### config.mk
export PLATFORM = ihp-sg13g2
export DESIGN_NAME = aes_pipe_ctrl_flat
export DESIGN_NICKNAME = d
export VERILOG_FILES = /design/src/rtl/aes_pipe_ctrl_pkg.sv /design/src/rtl/aes_pipe_ctrl_if.sv /design/src/rtl/aes_credit_cnt.sv /design/src/rtl/aes_pipe_ctrl.sv /design/src/flat_wrapper.sv
export SDC_FILE = /design/constraint.sdc
export NUM_CORES = 1
export LEC_CHECK = 0
export BUFFER_PORTS_ARGS = -buffer_cell sg13g2_buf_4
export CORE_AREA = 20 20 83 86
export DETAILED_ROUTE_END_ITERATION = 7
export DIE_AREA = 0 0 103 106
export GPL_TIMING_DRIVEN = 1
export MAX_ROUTING_LAYER = Metal4
export PLACE_DENSITY = 0.68
export RECOVER_POWER = 25
export SLEW_MARGIN = 10
export SYNTH_ARGS = -nofsm -noshare
export SYNTH_HDL_FRONTEND = slang
export SYNTH_HIERARCHICAL = 1
export SYNTH_SLANG_ARGS = --single-unit
### constraint.sdc
create_clock -name clk -period 4.6 [get_ports clk]
set_clock_uncertainty 0.2 [all_clocks]
set_input_delay 0.69 -clock clk [delete_from_list [all_inputs] [get_ports clk]]
set_output_delay 0.69 -clock clk [all_outputs]
set_load 0.03 [all_outputs]
### src/rtl/aes_pipe_ctrl_pkg.sv
// ============================================================================
//  aes_pipe_ctrl_pkg : shared AES controller types and parameter defaults
//  Revision: 1.0
// ============================================================================
`default_nettype none

package aes_pipe_ctrl_pkg;

    localparam int AES_NUM_ROUNDS = 10;
    localparam int AES_CREDITS    = 16;
    localparam int AES_CNT_W      = 5;

    typedef enum logic [1:0] {
        ST_IDLE  = 2'd0,
        ST_KEY   = 2'd1,
        ST_RUN   = 2'd2,
        ST_DRAIN = 2'd3
    } ctrl_state_e;

endpackage

`default_nettype wire

### src/rtl/aes_pipe_ctrl_if.sv
// ============================================================================
//  aes_pipe_ctrl_if : handshake / status bundle between AES controller and system
//  Revision: 1.0
// ============================================================================
`default_nettype none

interface aes_pipe_ctrl_if
    import aes_pipe_ctrl_pkg::*;
#(
    parameter int NUM_ROUNDS = AES_NUM_ROUNDS,
    parameter int CNT_W      = AES_CNT_W
) ();

    logic                  key_start;
    logic                  key_go;
    logic                  key_done;
    logic                  in_valid;
    logic                  in_ready;
    logic [NUM_ROUNDS-1:0] round_en;
    logic                  out_valid;
    logic                  out_pop;
    logic                  flush;
    logic [CNT_W-1:0]      credits;
    logic                  busy;
    logic                  cred_err;

    // System side: requests keys, offers blocks, releases buffer entries.
    modport master (
        output key_start, key_done, in_valid, out_pop, flush,
        input  key_go, in_ready, round_en, out_valid, credits, busy, cred_err
    );

    modport slave (
        input  key_start, key_done, in_valid, out_pop, flush,
        output key_go, in_ready, round_en, out_valid, credits, busy, cred_err
    );

endinterface

`default_nettype wire

### src/rtl/aes_credit_cnt.sv
// ============================================================================
//  aes_credit_cnt : downstream result-buffer credit counter with sticky overflow
//  Revision: 1.0
// ============================================================================
`default_nettype none

module aes_credit_cnt
    import aes_pipe_ctrl_pkg::*;
#(
    parameter int INIT  = AES_CREDITS,
    parameter int CNT_W = AES_CNT_W
) (
    input  wire logic             clk,
    input  wire logic             rst,
    input  wire logic             inc_i,
    input  wire logic             dec_i,
    input  wire logic             flush_i,
    output logic [CNT_W-1:0]      cnt_o,
    output logic                  err_o
);

    localparam logic [CNT_W-1:0] C_INIT = CNT_W'(INIT);

    logic [CNT_W-1:0] cnt_q, cnt_d;
    logic             err_q, err_d;

    // A release with the buffer already fully free is a protocol error:
    // count is held and the error latches until reset.
    always_comb begin
        cnt_d = cnt_q;
        err_d = err_q;
        if (flush_i) begin
            cnt_d = C_INIT;
        end else if (inc_i && !dec_i) begin
            if (cnt_q == C_INIT) begin
                err_d = 1'b1;
            end else begin
                cnt_d = cnt_q + 1'b1;
            end
        end else if (dec_i && !inc_i && (cnt_q != '0)) begin
            cnt_d = cnt_q - 1'b1;
        end
    end

    always_ff @(posedge clk or negedge rst) begin
        if (!rst) begin
            cnt_q <= C_INIT;
            err_q <= 1'b0;
        end else begin
            cnt_q <= cnt_d;
            err_q <= err_d;
        end
    end

    assign cnt_o = cnt_q;
    assign err_o = err_q;

endmodule

`default_nettype wire

### src/rtl/aes_pipe_ctrl.sv
// ============================================================================
//  aes_pipe_ctrl : key-load sequencing, round-stage enables and credit flow
//                  control for an iterative-unrolled AES pipeline
//  Revision: 1.0
// ============================================================================
`default_nettype none

module aes_pipe_ctrl
    import aes_pipe_ctrl_pkg::*;
#(
    parameter int NUM_ROUNDS = AES_NUM_ROUNDS,
    parameter int CREDITS    = AES_CREDITS,
    parameter int CNT_W      = AES_CNT_W
) (
    input  wire logic      clk,
    input  wire logic      rst,      // asynchronous, active-low
    aes_pipe_ctrl_if.slave bus
);

    ctrl_state_e           state_q;
    logic                  key_go_q;
    logic [NUM_ROUNDS-1:0] vld_q, vld_d;
    logic [NUM_ROUNDS-1:0] round_en;
    logic                  in_ready;
    logic                  accept;
    logic [CNT_W-1:0]      credits;
    logic                  cred_err;

    assign in_ready = (state_q == ST_RUN) && (credits != '0) && !bus.flush;
    assign accept   = bus.in_valid && in_ready;

    // Stage k+1 is enabled exactly when stage k held a valid block last cycle.
    generate
        if (NUM_ROUNDS > 1) begin : g_multi_round
            assign round_en = {vld_q[NUM_ROUNDS-2:0], accept};
        end else begin : g_single_round
            assign round_en = accept;
        end
    endgenerate

    assign vld_d = bus.flush ? '0 : round_en;

    always_ff @(posedge clk or negedge rst) begin
        if (!rst) begin
            vld_q <= '0;
        end else begin
            vld_q <= vld_d;
        end
    end

    // key_go is registered on every entry into KEY so it lines up with
    // the first KEY cycle.
    always_ff @(posedge clk or negedge rst) begin
        if (!rst) begin
            state_q  <= ST_IDLE;
            key_go_q <= 1'b0;
        end else begin
            key_go_q <= 1'b0;
            case (state_q)
                ST_IDLE: begin
                    if (!bus.flush && bus.key_start) begin
                        state_q  <= ST_KEY;
                        key_go_q <= 1'b1;
                    end
                end
                ST_KEY: begin
                    if (bus.flush) begin
                        state_q <= ST_IDLE;
                    end else if (bus.key_done) begin
                        state_q <= ST_RUN;
                    end
                end
                ST_RUN: begin
                    if (!bus.flush && bus.key_start) begin
                        state_q <= ST_DRAIN;
                    end
                end
                ST_DRAIN: begin
                    if (bus.flush) begin
                        state_q <= ST_IDLE;
                    end else if (vld_q == '0) begin
                        state_q  <= ST_KEY;
                        key_go_q <= 1'b1;
                    end
                end
                default: begin
                    state_q <= ST_IDLE;
                end
            endcase
        end
    end

    aes_credit_cnt #(
        .INIT  (CREDITS),
        .CNT_W (CNT_W)
    ) u_credit_cnt (
        .clk     (clk),
        .rst     (rst),
        .inc_i   (bus.out_pop),
        .dec_i   (accept),
        .flush_i (bus.flush),
        .cnt_o   (credits),
        .err_o   (cred_err)
    );

    assign bus.key_go    = key_go_q;
    assign bus.in_ready  = in_ready;
    assign bus.round_en  = round_en;
    assign bus.out_valid = vld_q[NUM_ROUNDS-1];
    assign bus.credits   = credits;
    assign bus.cred_err  = cred_err;
    assign bus.busy      = (state_q == ST_KEY) || (state_q == ST_DRAIN) || (vld_q != '0);

endmodule

`default_nettype wire
### src/flat_wrapper.sv
// flat-port wrapper written by rule: the top's interface ports become plain ports
module aes_pipe_ctrl_flat import aes_pipe_ctrl_pkg::*;
#(
    parameter int NUM_ROUNDS = AES_NUM_ROUNDS,
    parameter int CREDITS    = AES_CREDITS,
    parameter int CNT_W      = AES_CNT_W
)
  (clk, rst, bus_key_start, bus_key_done, bus_in_valid, bus_out_pop, bus_flush, bus_key_go, bus_in_ready, bus_round_en, bus_out_valid, bus_credits, bus_busy, bus_cred_err);
  aes_pipe_ctrl_if #(.NUM_ROUNDS(NUM_ROUNDS), .CNT_W(CNT_W)) bus_i ();
  input  wire logic clk;
  input  wire logic rst;
  input wire logic [$bits(bus_i.key_start)-1:0] bus_key_start;
  input wire logic [$bits(bus_i.key_done)-1:0] bus_key_done;
  input wire logic [$bits(bus_i.in_valid)-1:0] bus_in_valid;
  input wire logic [$bits(bus_i.out_pop)-1:0] bus_out_pop;
  input wire logic [$bits(bus_i.flush)-1:0] bus_flush;
  output wire logic [$bits(bus_i.key_go)-1:0] bus_key_go;
  output wire logic [$bits(bus_i.in_ready)-1:0] bus_in_ready;
  output wire logic [$bits(bus_i.round_en)-1:0] bus_round_en;
  output wire logic [$bits(bus_i.out_valid)-1:0] bus_out_valid;
  output wire logic [$bits(bus_i.credits)-1:0] bus_credits;
  output wire logic [$bits(bus_i.busy)-1:0] bus_busy;
  output wire logic [$bits(bus_i.cred_err)-1:0] bus_cred_err;
  assign bus_i.key_start = bus_key_start;
  assign bus_i.key_done = bus_key_done;
  assign bus_i.in_valid = bus_in_valid;
  assign bus_i.out_pop = bus_out_pop;
  assign bus_i.flush = bus_flush;
  assign bus_key_go = bus_i.key_go;
  assign bus_in_ready = bus_i.in_ready;
  assign bus_round_en = bus_i.round_en;
  assign bus_out_valid = bus_i.out_valid;
  assign bus_credits = bus_i.credits;
  assign bus_busy = bus_i.busy;
  assign bus_cred_err = bus_i.cred_err;
  aes_pipe_ctrl #(.NUM_ROUNDS(NUM_ROUNDS), .CREDITS(CREDITS), .CNT_W(CNT_W)) u_core (.clk(clk), .rst(rst), .bus(bus_i));
endmodule
Word-level counts from Yosys, hierarchy flattened

Cells that the tools add are included.

Register bits after elaboration: 19
Bits in latches: 0
RAM bits: 0
ROM bits: 0
Input port bits: 7
Logic and storage cells: 53
Memories kept: 0

$add $sub $neg: 2
Multipliers: 0
Div/mod/pow operators: 0
Order comparisons: 0
Equal/unequal tests: 9
Shift operators: 0
Multiplexer cells: 16
Bitwise operators: 1
Reduce and logical (&&, ||, !) cells: 20

Operator list:

| cell                | number |
|---|---|
| $mux 5              | 4 |
| $mux 2              | 6 |
| $logic_not 10->1    | 1 |
| $mux 10             | 1 |
| $reduce_bool 10->1  | 1 |
| $pmux 2 s4          | 1 |
| $logic_and 1x1->1   | 7 |
| $ne 3x3->1 const B  | 2 |
| $add 5x1->5 const B | 1 |
| $eq 5x5->1 const B  | 1 |
| $reduce_bool 5->1   | 1 |
| $sub 5x1->5 const B | 1 |
| $eq 2x2->1 const B  | 2 |
| $reduce_and 4->1    | 1 |
| $logic_not 1->1     | 3 |
| $mux 1              | 3 |
| $ne 3x2->1 const B  | 1 |
| $reduce_and 3->1    | 1 |
| $reduce_bool 3->1   | 1 |
| $eq 2x1->1 const B  | 1 |
| $logic_not 2->1     | 1 |
| $logic_or 1x1->1    | 2 |
| $ne 2x1->1 const B  | 1 |
| $ne 2x2->1 const B  | 1 |
| other kinds (3)     | 3 |

Logic depth before layout (Yosys ltp)

Gate-level depths: netlist of run 1.

Depth after elaboration: 9
Mapped depth: 9
Mapped depth without buffers: 9

Modules after synthesis

Netlist of run 1, hierarchy kept.

By module, submodules not included:

| module         | instances | cells an instance | area each (um^2) |
|---|---|---|---|
| aes_pipe_ctrl  | 1         | 45                | 947.1 |
| aes_credit_cnt | 1         | 48                | 745.7 |

Least setup slack after synthesis of run 1

No wires, ideal clock.

Kind: input to output
From: input bus_in_valid
To: output bus_round_en[0]
Data arrival time: 1.173 ns
Data required time: 3.710 ns
Path slack: 2.537 ns
Stages: 3
Buffers on the path: 1
Cells stage by stage: nand3_1 > nor3_1 > buf_1

Longest elaborated chain between the ends: 1

RTL lines:

| what              | line                | text |
|---|---|---|
| from (decl)       | flat_wrapper.sv:14  | `input wire logic [$bits(bus_i.in_valid)-1:0] bus_in_valid;` |
| $logic_and 1x1->1 | aes_pipe_ctrl.sv:30 | `assign accept = bus.in_valid && in_ready;` |
| to (decl)         | flat_wrapper.sv:19  | `output wire logic [$bits(bus_i.round_en)-1:0] bus_round_en;` |

No other way between the ends.

Worst setup path after layout of run 1

From: input bus_flush
To: output bus_round_en[0]

Longest elaborated chain between the ends: 3

RTL lines:

| what              | line                | text |
|---|---|---|
| from (decl)       | flat_wrapper.sv:16  | `input wire logic [$bits(bus_i.flush)-1:0] bus_flush;` |
| $logic_not 1->1   | aes_pipe_ctrl.sv:29 | `assign in_ready = (state_q == ST_RUN) && (credits != '0) && !bus.flush;` |
| $logic_and 1x1->1 | aes_pipe_ctrl.sv:29 |  |
| $logic_and 1x1->1 | aes_pipe_ctrl.sv:30 |  |

No other way between the ends.

==> results of run 1 <==
## worst min-delay path by stage
stage	cells past startpoint	end	slack, ps	start
floorplan	2	u_core/state_q[0]$_DFFE_PN0P_	130	u_core/state_q[1]$_DFFE_PN0P_
global placement	2	u_core/u_credit_cnt/err_o$_DFFE_PN0P_	80	u_core/u_credit_cnt/err_o$_DFFE_PN0P_
detailed placement	1	u_core/vld_q[6]$_DFF_PN0_	90	u_core/vld_q[5]$_DFF_PN0_
CTS	1	u_core/vld_q[6]$_DFF_PN0_	110	u_core/vld_q[5]$_DFF_PN0_
global route	2	u_core/u_credit_cnt/err_o$_DFFE_PN0P_	120	u_core/u_credit_cnt/err_o$_DFFE_PN0P_
finish	1	u_core/vld_q[6]$_DFF_PN0_	100	u_core/vld_q[5]$_DFF_PN0_
## logic make-up (layout without fill, tap and decap cells)
| family | count (synthesis) | count (layout) | share of synthesized area (%) |
|---|---|---|---|
| simple gates | 46 | 46 | 28.8 |
| mux | 2 | 2 | 2.14 |
| xor+xnor | 1 | 1 | 0.857 |
| buf+inv | 8 | 45 | 3.32 |
| flops | 19 | 19 | 55.0 |
| compound gates | 17 | 17 | 9.86 |
## routing by layer
layer	up-vias	part of all wire, %	GRT usage [%]
Metal2	392	55	12.0
Metal4	0	0.41	0
Metal1	420	-	-
Metal5	-	0	-
Metal3	10	45	7.08
## through the flow
stage                     power [W]  util, %  setup WS [ps]  hold slack, ps
final                      0.000410     56.6           2150             104
after global placement     0.000354     55.6           2300            81.7
after detailed placement   0.000356     55.6           2240            87.2
after global routing       0.000428     56.6           2120             118
after floorplan            0.000318        -           2540             128
after CTS                  0.000412     57.0           2240             105
## synthesized netlist by cell type (all sizes together) (2+ instances only)
library cell,instances
nor2,6
a21oi,10
buf,3
nand3,4
nor4,6
or3,3
o21ai,4
nor2b,13
nand4,2
inv,5
mux2,2
and2,3
a221oi,2
nand2b,4
nor3,2
dfrbpq,19
## final cells by class
class,instances,area (um2)
Sequential cell,19,931
Clock buffer,5,45.4
Inverter,5,27.2
Fill cell,204,1640
Clock inverter,1,5.44
Timing Repair Buffer,34,421
Multi-Input combinational cell,66,706
## sequential cells by signal, summed over array words and instances (netlist names)
signal                     cells
u_core/state_q                 2
u_core/u_credit_cnt/cnt_o      5
u_core/bus.key_go              1
u_core/u_credit_cnt/err_o      1
u_core/vld_q                  10
## where the power goes
part           total [W]  internal (W)  switching [W]
Combinational   0.000101     0.0000449      0.0000559
Sequential      0.000251      0.000241      0.0000107
Clock          0.0000573     0.0000223      0.0000350
Total           0.000410      0.000308       0.000102
==> results by group, run 1 <==
Synth
  • Seq/Total Area, Yosys: a little over half
  • Synth area leaders: dfrbpq_1, nor2b_1, a21oi_1
  • Mapped Cells: 93
  • Syn Nets: 100
  • Netlist cell types: 26
  • Cell Area, Synth: about 1700 um2
  • Post-synth top area share: a little over half
  • Synth Flop Type: dfrbpq_1
  • Flops & latches, synth: 19
  • Syn_area_per_cell: around 18 um2
  • Biggest area consumer among synthesized cells: dfrbpq_1
  • Syn. warnings: 5

Finish
  • Most common cell after layout, fill and taps aside: buf_4
  • Share of cells above drive strength 1: approximately 27%
  • Diode count: 0
  • Syn-to-layout area delta: 26.2%
  • Final instance area: roughly 2100 um2
  • Commonest cells after routing, fill and taps aside: buf_4, dfrbpq_1, nor2b_1
  • Final net count: approximately 140
  • Cell Count, Final, Fillers Out: between 100 and 150

Clock network
  • Cts bufs inserted: 5
  • Clock Tree Buf Depth: 2
  • Clk sink count: 19
  • Worst-Skew Late Latency: 190 ps
  • H-tree levels: 2
  • CTS clk-pin slew, worst paths: ~50 ps
  • Total setup buffers inserted after CTS: 0
  • CTS resizes: 0
  • Hold_buf cts: 0
  • CTS tree: built
  • Clock root cell: buf_2

Critical path
  • Crit-path cells: buf_1, buf_1, nor3_1, buf_4
  • CP max-delay cell: nor3_1
  • Critical path type: input port to primary output
  • Largest stage delay on the critical path: about 360 ps
  • RR Startpoint: u_core/u_credit_cnt/cnt_o[4]$_DFFE_PN1P_
  • Crit path max fanout: 7
  • Top cell family by delay on the critical path: buffers and inverters
  • FF-to-FF End: u_core/u_credit_cnt/cnt_o[4]$_DFFE_PN1P_
  • CP Launch Type: input port
  • Critical path endpoint: bus_round_en[0]
  • CP Capture Type: primary output
  • R2R depth: 9
  • CP startpoint: bus_flush
  • CP dominant cell by count: buf_1
  • CP arrival: ~1600 ps
  • Flop2flop setup slack: 2700 ps
  • Critical Path RT: 3710 ps
  • CP Buf/Inv Count: 3
  • Stages on worst setup path: 4

Global routing
  • First-pass GRT wire length: about 5300 um
  • Initial antenna violation count: 0
  • Global route overflow: 0
  • Total GRT Usage: under 10%
  • Largest net degree at the start of global routing: 9
  • Vias in the first global route: 801

STA
  • Unrepaired setup endpoints after global routing: no
  • Crit share post-route: a little over half
  • Final hold viol count: 0
  • Max-slew headroom: 83.8%
  • # setup viols final: 0
  • Max-fanout violation count: 0
  • Actual slew at the worst max-slew pin: roughly 410 ps
  • Setup_tns: 0 ps
  • Final Max Slew Viols: 0
  • Achievable frequency: roughly 400 MHz
  • Final min period: roughly 2400 ps

Hold path
  • Hold crit path type: flip-flop to flip-flop

Power and ir drop
  • Max VDD drop: approximately 1300 uV
  • Leak: about 120 nW
  • Pwr Density: 192 nW/um2

Route
  • DR WL/cell: roughly 26 um
  • Routed WL: roughly 3400 um
  • Post-route DRC violation count: 0
  • WL Metal4: about 14 um
  • Via count: 822
  • Drt pass-1 iters: 4
  • Metal3 WL: between 1500 and 2000 um
  • 1st-iter DRT viols: between 50 and 60
  • DRT Metal2 WL: 1860 um
  • DRT antenna net count: 0
  • Via density: 6.32

Die
  • Initial Util: between 40 and 50%
  • Die width: just over 100 um
  • Die H: ~110 um
  • Die Area: about 11000 um2
  • FP Rows: 16
  • Io pins: 27
  • Area of the core: around 3800 um2
  • Tapcells: 0

Placement
  • Buffers added on ports: 26
  • Placed cells: roughly 120
  • GPL Wtd Cong: between 0.6 and 0.7
  • Placed cell area: 2100 um2
  • DP HPWL: approximately 2600 um

Status
  • Status: complete, no violations

Run
  • MaxCap Viol Count: 0
No activity file was read; power rests on OpenSTA's default activity.
==> inputs of run 2 (changes only) <==
==> constraint.sdc (replaced) <==
create_clock -name clk -period 2.35 [get_ports clk]
set_clock_uncertainty 0.2 [all_clocks]
set_input_delay 0.3525 -clock clk [delete_from_list [all_inputs] [get_ports clk]]
set_output_delay 0.3525 -clock clk [all_outputs]
set_load 0.03 [all_outputs]
==> run 2 against run 1 <==
Against the previous run:
- sequential share of layout area decreased by 0.15 points
- final cell count unchanged
- setup slack got worse by 1600 ps
- routed wire length decreased by 5.0%
- die area unchanged
- critical path depth increased by 4
- global-route usage decreased by 0.31 points
- non-clock buffer count unchanged
- critical path type is now flip-flop to flip-flop
- critical endpoint is now u_core/u_credit_cnt/cnt_o[4]$_DFFE_PN1P_
- highest routed layer unchanged
==> results by group, run 2 (synthesis gave the netlist of run 1 again) <==
Status
  • Status: complete, no violations

Critical path
  • Crit path max fanout: 8 (+1)
  • Critical path type: flip-flop to flip-flop
  • CP arrival: 1690 ps (+130 ps)
  • CP Capture Type: flip-flop
  • CP startpoint: u_core/u_credit_cnt/cnt_o[3]$_DFFE_PN0P_
  • Critical Path RT: 2220 ps (-1490 ps)
  • RR Startpoint: u_core/u_credit_cnt/cnt_o[3]$_DFFE_PN0P_
  • CP Launch Type: flip-flop

Global routing
  • Largest net degree at the start of global routing: 9 (unchanged)
  • Vias in the first global route: 821 (+2.5%)
  • Initial antenna violation count: 0 (unchanged)
  • Total GRT Usage: 6.12% (-0.31 points)
  • First-pass GRT wire length: 5080 um (-4.5%)
  • Global route overflow: 0 (unchanged)

Die
  • Io pins: 27 (unchanged)
  • FP Rows: 16 (unchanged)
  • Die width: 103 um (unchanged)
  • Tapcells: 0 (unchanged)
  • Die Area: 10900 um2 (unchanged)
  • Die H: 106 um (unchanged)
  • Area of the core: 3770 um2 (unchanged)
  • Initial Util: 44.9% (unchanged)

STA
  • Setup_tns: 0 ps (unchanged)
  • Final hold viol count: 0 (unchanged)
  • Final Max Slew Viols: 0 (unchanged)
  • Max-slew headroom: 85.8% (+2.0 points)
  • Hold WS: 90.2 ps (-13.7 ps)
  • Max-fanout violation count: 0 (unchanged)
  • Actual slew at the worst max-slew pin: 355 ps (-50.9 ps)
  • Crit share post-route: about 77%
  • Unrepaired setup endpoints after global routing: no
  • Achievable frequency: approximately 550 MHz
  • # setup viols final: 0 (unchanged)
  • Final min period: ~1800 ps
  • Final WS setup: 532 ps (-1620 ps)

Clock network
  • Total setup buffers inserted after CTS: 0 (unchanged)
  • Cts bufs inserted: 5 (unchanged)
  • H-tree levels: 2 (unchanged)
  • Hold_buf cts: 0 (unchanged)
  • Clk sink count: 19 (unchanged)
  • Clock Tree Buf Depth: 2 (unchanged)
  • CTS resizes: 0 (unchanged)
  • Clock root cell: buf_2
  • CTS clk-pin slew, worst paths: 50 ps (about the same)
  • Worst-Skew Late Latency: 190 ps (about the same)
  • CTS tree: built

Power and ir drop
  • Clock power share: 13.6% (-0.4 points)
  • Leak: 114 nW (-1.2%)
  • Max VDD drop: 2060 uV (+62%)
  • Combinational Power Share: 24.6% (about the same)
  • Internal power: 0.000603 W (+96%)
  • Switching power: 0.000193 W (+90%)
  • Switching share of total power: 24.2% (-0.61 points)
  • Pwr Density: 371 nW/um2 (+94%)
  • Seq pwr share: 61.8% (+0.4 points)

Placement
  • Placed cells: 124 (unchanged)
  • Buffers added on ports: 26 (unchanged)
  • Dpl ws: 501 ps (-1740 ps)
  • DP HPWL: 2580 um (-2.1%)
  • GPL Wtd Cong: 0.600 (-2.5%)

Finish
  • Most common cell after layout, fill and taps aside: buf_4
  • Share of cells above drive strength 1: 27.7% (+0.77 points)
  • Final net count: 138 (unchanged)
  • Cell Count, Final, Fillers Out: 130 (unchanged)
  • Fin util: 56.8% (+0.19 points)
  • Largest register FFs: 10 (unchanged)
  • Largest Register: u_core/vld_q
  • Fillers: 212 (+3.9%)
  • Commonest cells after routing, fill and taps aside: buf_4, dfrbpq_1, nor2b_1
  • Diode count: 0 (unchanged)
  • Syn-to-layout area delta: 26.6%

Route
  • DR WL/cell: 24.8 um (-5.0%)
  • Drt pass-1 iters: 4 (unchanged)
  • DRT antenna net count: 0 (unchanged)
  • 1st-iter DRT viols: 28 (-46%)
  • Routed WL: 3220 um (-5.0%)
  • Post-route DRC violation count: 0 (unchanged)
  • Via density: 5.98 (-5.5%)
  • Via count: 777 (-5.5%)

Run
  • MaxCap Viol Count: 0 (unchanged)

Hold path
  • Hold_sp: u_core/u_credit_cnt/err_o$_DFFE_PN0P_
  • Hold crit path type: flip-flop to flip-flop
[run 2: changes by cell type in the layout (fill, tap and decap cells not counted)]
cell	delta
buf_1	-1
buf_4	+1
[run 2: power groups by stage]
stage / Combinational [W] / Clock (W) / Sequential [W]
floorplan: 0.000107 / 0 / 0.000517
global placement: 0.000194 / 0 / 0.000499
detailed placement: 0.000198 / 0 / 0.000499
CTS: 0.000198 / 0.000112 / 0.000492
global route: 0.000214 / 0.000122 / 0.000494
finish: 0.000196 / 0.000108 / 0.000492
[run 2: per-layer routing]
metal / track usage, % / up-vias / wire, um
Metal4: 0 / 0 / 36
Metal5: - / - / 0
Metal2: 11.5 / 354 / 1760
Metal1: - / 415 / -
Metal3: 6.62 / 8 / 1430
[run 2: layout make-up]
class / count / area [um2] / share of cell area [%]
clock buffers: 5 / 45.4 / 2.12
clock inverters: 1 / 5.44 / 0.254
inverters: 5 / 27.2 / 1.27
multi-input cells: 66 / 706 / 32.9
flip-flops and latches: 19 / 931 / 43.4
repair buffers: 34 / 428 / 20.0
[run 2: critical path: stages (launching register included)]
cell and delay (ps):
dfrbpq_1 290, nor4_1 90, nor2b_1 90, nor3_1 300
nor2b_2 170, nor4_1 190, nand2b_1 90, a21oi_1 100
mux2_1 170
[run 2: final timing paths]
check	depth (start not counted)	endpoint	slack, ps
max	8	u_core/u_credit_cnt/cnt_o[4]$_DFFE_PN1P_	530
min	2	u_core/u_credit_cnt/err_o$_DFFE_PN0P_	90
max reg2reg	8	u_core/u_credit_cnt/cnt_o[4]$_DFFE_PN1P_	530
min reg2reg	2	u_core/u_credit_cnt/err_o$_DFFE_PN0P_	90
max in group asynchronous	2	u_core/vld_q[3]$_DFF_PN0_	1430
min in group asynchronous	1	u_core/vld_q[5]$_DFF_PN0_	230
[run 2: through the flow]
step                      instance area (um2)  power [W]
after global routing                     2140   0.000830
after detailed placement                 2100   0.000697
after CTS                                2150   0.000802
after floorplan                          1690   0.000623
after global placement                   2100   0.000693
final                                    2140   0.000796
==> inputs of run 3 (changes only) <==
--- a/config.mk
+++ b/config.mk
@@ -5,13 +5,14 @@
 export SDC_FILE = /design/constraint.sdc
 export NUM_CORES = 1
 export LEC_CHECK = 0
+export ABC_AREA = 1
 export BUFFER_PORTS_ARGS = -buffer_cell sg13g2_buf_4
-export CORE_AREA = 20 20 83 86
+export CORE_MARGIN = 20
+export CORE_UTILIZATION = 45
 export DETAILED_ROUTE_END_ITERATION = 7
-export DIE_AREA = 0 0 103 106
 export GPL_TIMING_DRIVEN = 1
 export MAX_ROUTING_LAYER = Metal4
-export PLACE_DENSITY = 0.68
+export PLACE_DENSITY = 0.72
 export RECOVER_POWER = 25
 export SLEW_MARGIN = 10
 export SYNTH_ARGS = -nofsm -noshare
==> constraint.sdc (replaced) <==
create_clock -name clk -period 1.6 [get_ports clk]
set_clock_uncertainty 0.2 [all_clocks]
set_input_delay 0.24 -clock clk [delete_from_list [all_inputs] [get_ports clk]]
set_output_delay 0.24 -clock clk [all_outputs]
set_load 0.03 [all_outputs]
==> run 3 against run 2 <==
Against the previous run:
- core utilization increased by 5.4 points
- clock power rose by 69%
- synthesized cell count increased by 30%
- total power is 99% higher
- via count up 14%
- design area is 13% higher
- sequential share of layout area is 4.7 points lower
- register-to-register slack lost 480 ps
- setup slack worse by 480 ps
- flip-flop and latch count did not move
- critical path type unchanged
- critical endpoint is now u_core/u_credit_cnt/cnt_o[3]$_DFFE_PN0P_
- largest power group unchanged
- highest routed layer unchanged
==> results by group, run 3 <==
Status
  • Status: complete, no violations

Finish
  • Syn-to-layout area delta: 27.8%
  • Most common cell after layout, fill and taps aside: buf_4
  • Largest Register: u_core/vld_q
  • Commonest cells after routing, fill and taps aside: buf_4, buf_1, nand2_1
  • Reg area: 936 um2 (+0.58%)
  • Final net count: 175 (+27%)
  • Fin util: 62.2% (+5.4 points)
  • Final instance area: 2420 um2 (+13%)
  • Multi-input logic area: 827 um2 (+17%)
  • Diode count: 0 (unchanged)
  • Fillers: 208 (-1.9%)
  • Share of cells above drive strength 1: 37.9% (+10 points)
  • Largest register FFs: 10 (unchanged)

Synth
  • Netlist cell types: 26 (unchanged)
  • Syn. warnings: 5 (unchanged)
  • Biggest area consumer among synthesized cells: dfrbpq_1
  • Flops & latches, synth: 19 (unchanged)
  • Cell Area, Synth: 1890 um2 (+12%)
  • Synth area leaders: dfrbpq_1, nand2_1, nand3_1
  • Mapped Cells: 121 (+30%)
  • Post-synth top area share: 49.2% (-5.8 points)
  • Synth Flop Type: dfrbpq_1
  • Seq/Total Area, Yosys: 49.2% (-5.8 points)
  • Syn Nets: 128 (+28%)
  • Leading post-synthesis cells by instance count: dfrbpq_1, nand2_1, nand3_1
  • Syn_area_per_cell: 15.6 um2 (-14%)

Global routing
  • Vias in the first global route: 926 (+13%)
  • First-pass GRT wire length: 5830 um (+15%)
  • Initial antenna violation count: 0 (unchanged)
  • Global route overflow: 0 (unchanged)
  • Total GRT Usage: 6.99% (+0.87 points)
  • Largest net degree at the start of global routing: 9 (unchanged)

Route
  • Via density: 5.22 (-13%)
  • DRT Metal2 WL: 2020 um (+15%)
  • Drt pass-1 iters: 6 (+2)
  • DR WL/cell: 20.8 um (-16%)
  • WL Metal4: 34 um (-5.6%)
  • Routed WL: 3510 um (+9.1%)
  • Metal3 WL: 1460 um (+2.6%)
  • 1st-iter DRT viols: 46 (+64%)
  • Post-route DRC violation count: 0 (unchanged)
  • Via count: 882 (+14%)
  • DRT antenna net count: 0 (unchanged)

Clock network
  • Clock root cell: buf_2
  • H-tree levels: 2 (unchanged)
  • Clock Tree Buf Depth: 2 (unchanged)
  • Clk sink count: 19 (unchanged)
  • CTS clk-pin slew, worst paths: 60 ps (about the same)
  • Cts bufs inserted: 5 (unchanged)
  • Worst-Skew Late Latency: 190 ps (about the same)
  • CTS tree: built

Power and ir drop
  • Pwr Density: 653 nW/um2 (+76%)
  • Power Total: 0.00158 W (+99%)
  • Leak: 107 nW (-6.2%)
  • Max VDD drop: 5050 uV (+150%)

Die
  • Die width: 105 um (+1.8%)
  • Area of the core: 3890 um2 (+3.1%)
  • Initial Util: 48.6% (+3.8 points)
  • Io pins: 27 (unchanged)
  • Tapcells: 0 (unchanged)
  • Die Area: 11000 um2 (+0.69%)
  • FP Rows: 16 (unchanged)
  • Die H: 105 um (-1.1%)

STA
  • Max-slew headroom: 91.6% (+5.8 points)
  • Max-fanout violation count: 0 (unchanged)
  • Final min period: 1550 ps (-269 ps)
  • Achievable frequency: 646 MHz (+17%)
  • Final Max Slew Viols: 0 (unchanged)
  • Actual slew at the worst max-slew pin: 210 ps (-145 ps)
  • Unrepaired setup endpoints after global routing: yes
  • # setup viols final: 0 (unchanged)
  • Crit share post-route: 96.8% (+19 points)
  • Final WS setup: 51.1 ps (-481 ps)
  • Setup_tns: 0 ps (unchanged)
  • Final hold viol count: 0 (unchanged)

Run
  • MaxCap Viol Count: 0 (unchanged)

Critical path
  • RR Startpoint: u_core/u_credit_cnt/cnt_o[2]$_DFFE_PN0P_
  • R2R depth: 12 (+4)
  • Critical path endpoint: u_core/u_credit_cnt/cnt_o[3]$_DFFE_PN0P_
  • Critical path type: flip-flop to flip-flop
  • FF-to-FF End: u_core/u_credit_cnt/cnt_o[3]$_DFFE_PN0P_
  • Critical Path RT: 1470 ps (-750 ps)
  • CP Capture Type: flip-flop
  • Flop2flop setup slack: 50 ps (-480 ps)
  • CP arrival: 1420 ps (-270 ps)
  • Crit path max fanout: 6 (-2)
  • CP Launch Type: flip-flop
  • CP startpoint: u_core/u_credit_cnt/cnt_o[2]$_DFFE_PN0P_

Placement
  • GPL Wtd Cong: 0.628 (+4.7%)
  • DP HPWL: 2920 um (+13%)
  • Placed cell area: 2340 um2 (+12%)
  • Buffers added on ports: 26 (unchanged)
  • Dpl ws: 30.6 ps (-471 ps)

Hold path
  • Hold crit path type: flip-flop to flip-flop
-- run 3: repair_timing --
item,in CTS,in global routing
resized for setup,0,1
setup buffers,0,1
hold buffers,0,0
endpoints found under the setup margin,0,4
-- run 3: cells by family (layout without fill, tap and decap cells) --
kind of cell,count (synthesis),in the layout,share of synthesized area (%)
flip-flops,19,19,49.2
buffers and inverters,16,64,8.15
AND/OR/NAND/NOR,76,76,36.5
XOR/XNOR,3,3,2.30
AO/OA/AOI/OAI,7,7,3.84
-- run 3: layout make-up --
cell class | count | area share, %
clock buffer | 7 | 2.48
clock inverter | 1 | 0.225
inverter | 14 | 4.28
multi-input combinational | 86 | 34.2
sequential | 19 | 38.7
timing repair buffer | 42 | 20.1
-- run 3: metal layers --
| layer | up-vias | GRT usage (%) | share of wire [%] |
|---|---|---|---|
| Metal3 | 8 | 7.34 | 42 |
| Metal4 | 0 | 0 | 0.97 |
| Metal5 | - | - | 0 |
| Metal2 | 383 | 13.5 | 57 |
| Metal1 | 491 | - | - |
-- run 3: metrics by stage --
stage | hold slack (ps) | std cells
2_1_floorplan | 83.9 | 121
5_1_grt | 76.1 | 169
3_5_place_dp | 70.1 | 160
4_1_cts | 42.5 | 168
6_report | 87.1 | 169
3_3_place_gp | 60.0 | 160
-- run 3: where the power goes --
group          total [W]  internal, W  switching (W)
clock           0.000182    0.0000780       0.000104
combinational   0.000599     0.000254       0.000344
sequential      0.000799     0.000767      0.0000322
total            0.00158      0.00110       0.000481
-- run 3: worst min path at each step --
stage	from	endpoint	depth (start not counted)
6_report	u_core/vld_q[5]$_DFF_PN0_	u_core/vld_q[6]$_DFF_PN0_	2
5_1_grt	bus_flush	u_core/bus.key_go$_DFF_PN0_	4
4_1_cts	rst	u_core/u_credit_cnt/err_o$_DFFE_PN0P_	1
3_5_place_dp	u_core/vld_q[5]$_DFF_PN0_	u_core/vld_q[6]$_DFF_PN0_	2
3_3_place_gp	u_core/vld_q[5]$_DFF_PN0_	u_core/vld_q[6]$_DFF_PN0_	2
2_1_floorplan	u_core/state_q[1]$_DFFE_PN0P_	u_core/state_q[1]$_DFFE_PN0P_	2
-- run 3: worst max-delay path: stages, from the launching register on --
cell,delay (ps)
dfrbpq_2,190
or2_1,110
nor4_2,110
nor3_2,70
and2_2,110
nor2_2,140
inv_2,70
nand2_2,40
o21ai_1,110
a21oi_2,100
xnor2_1,100
nand2_1,60
nand2_1,30
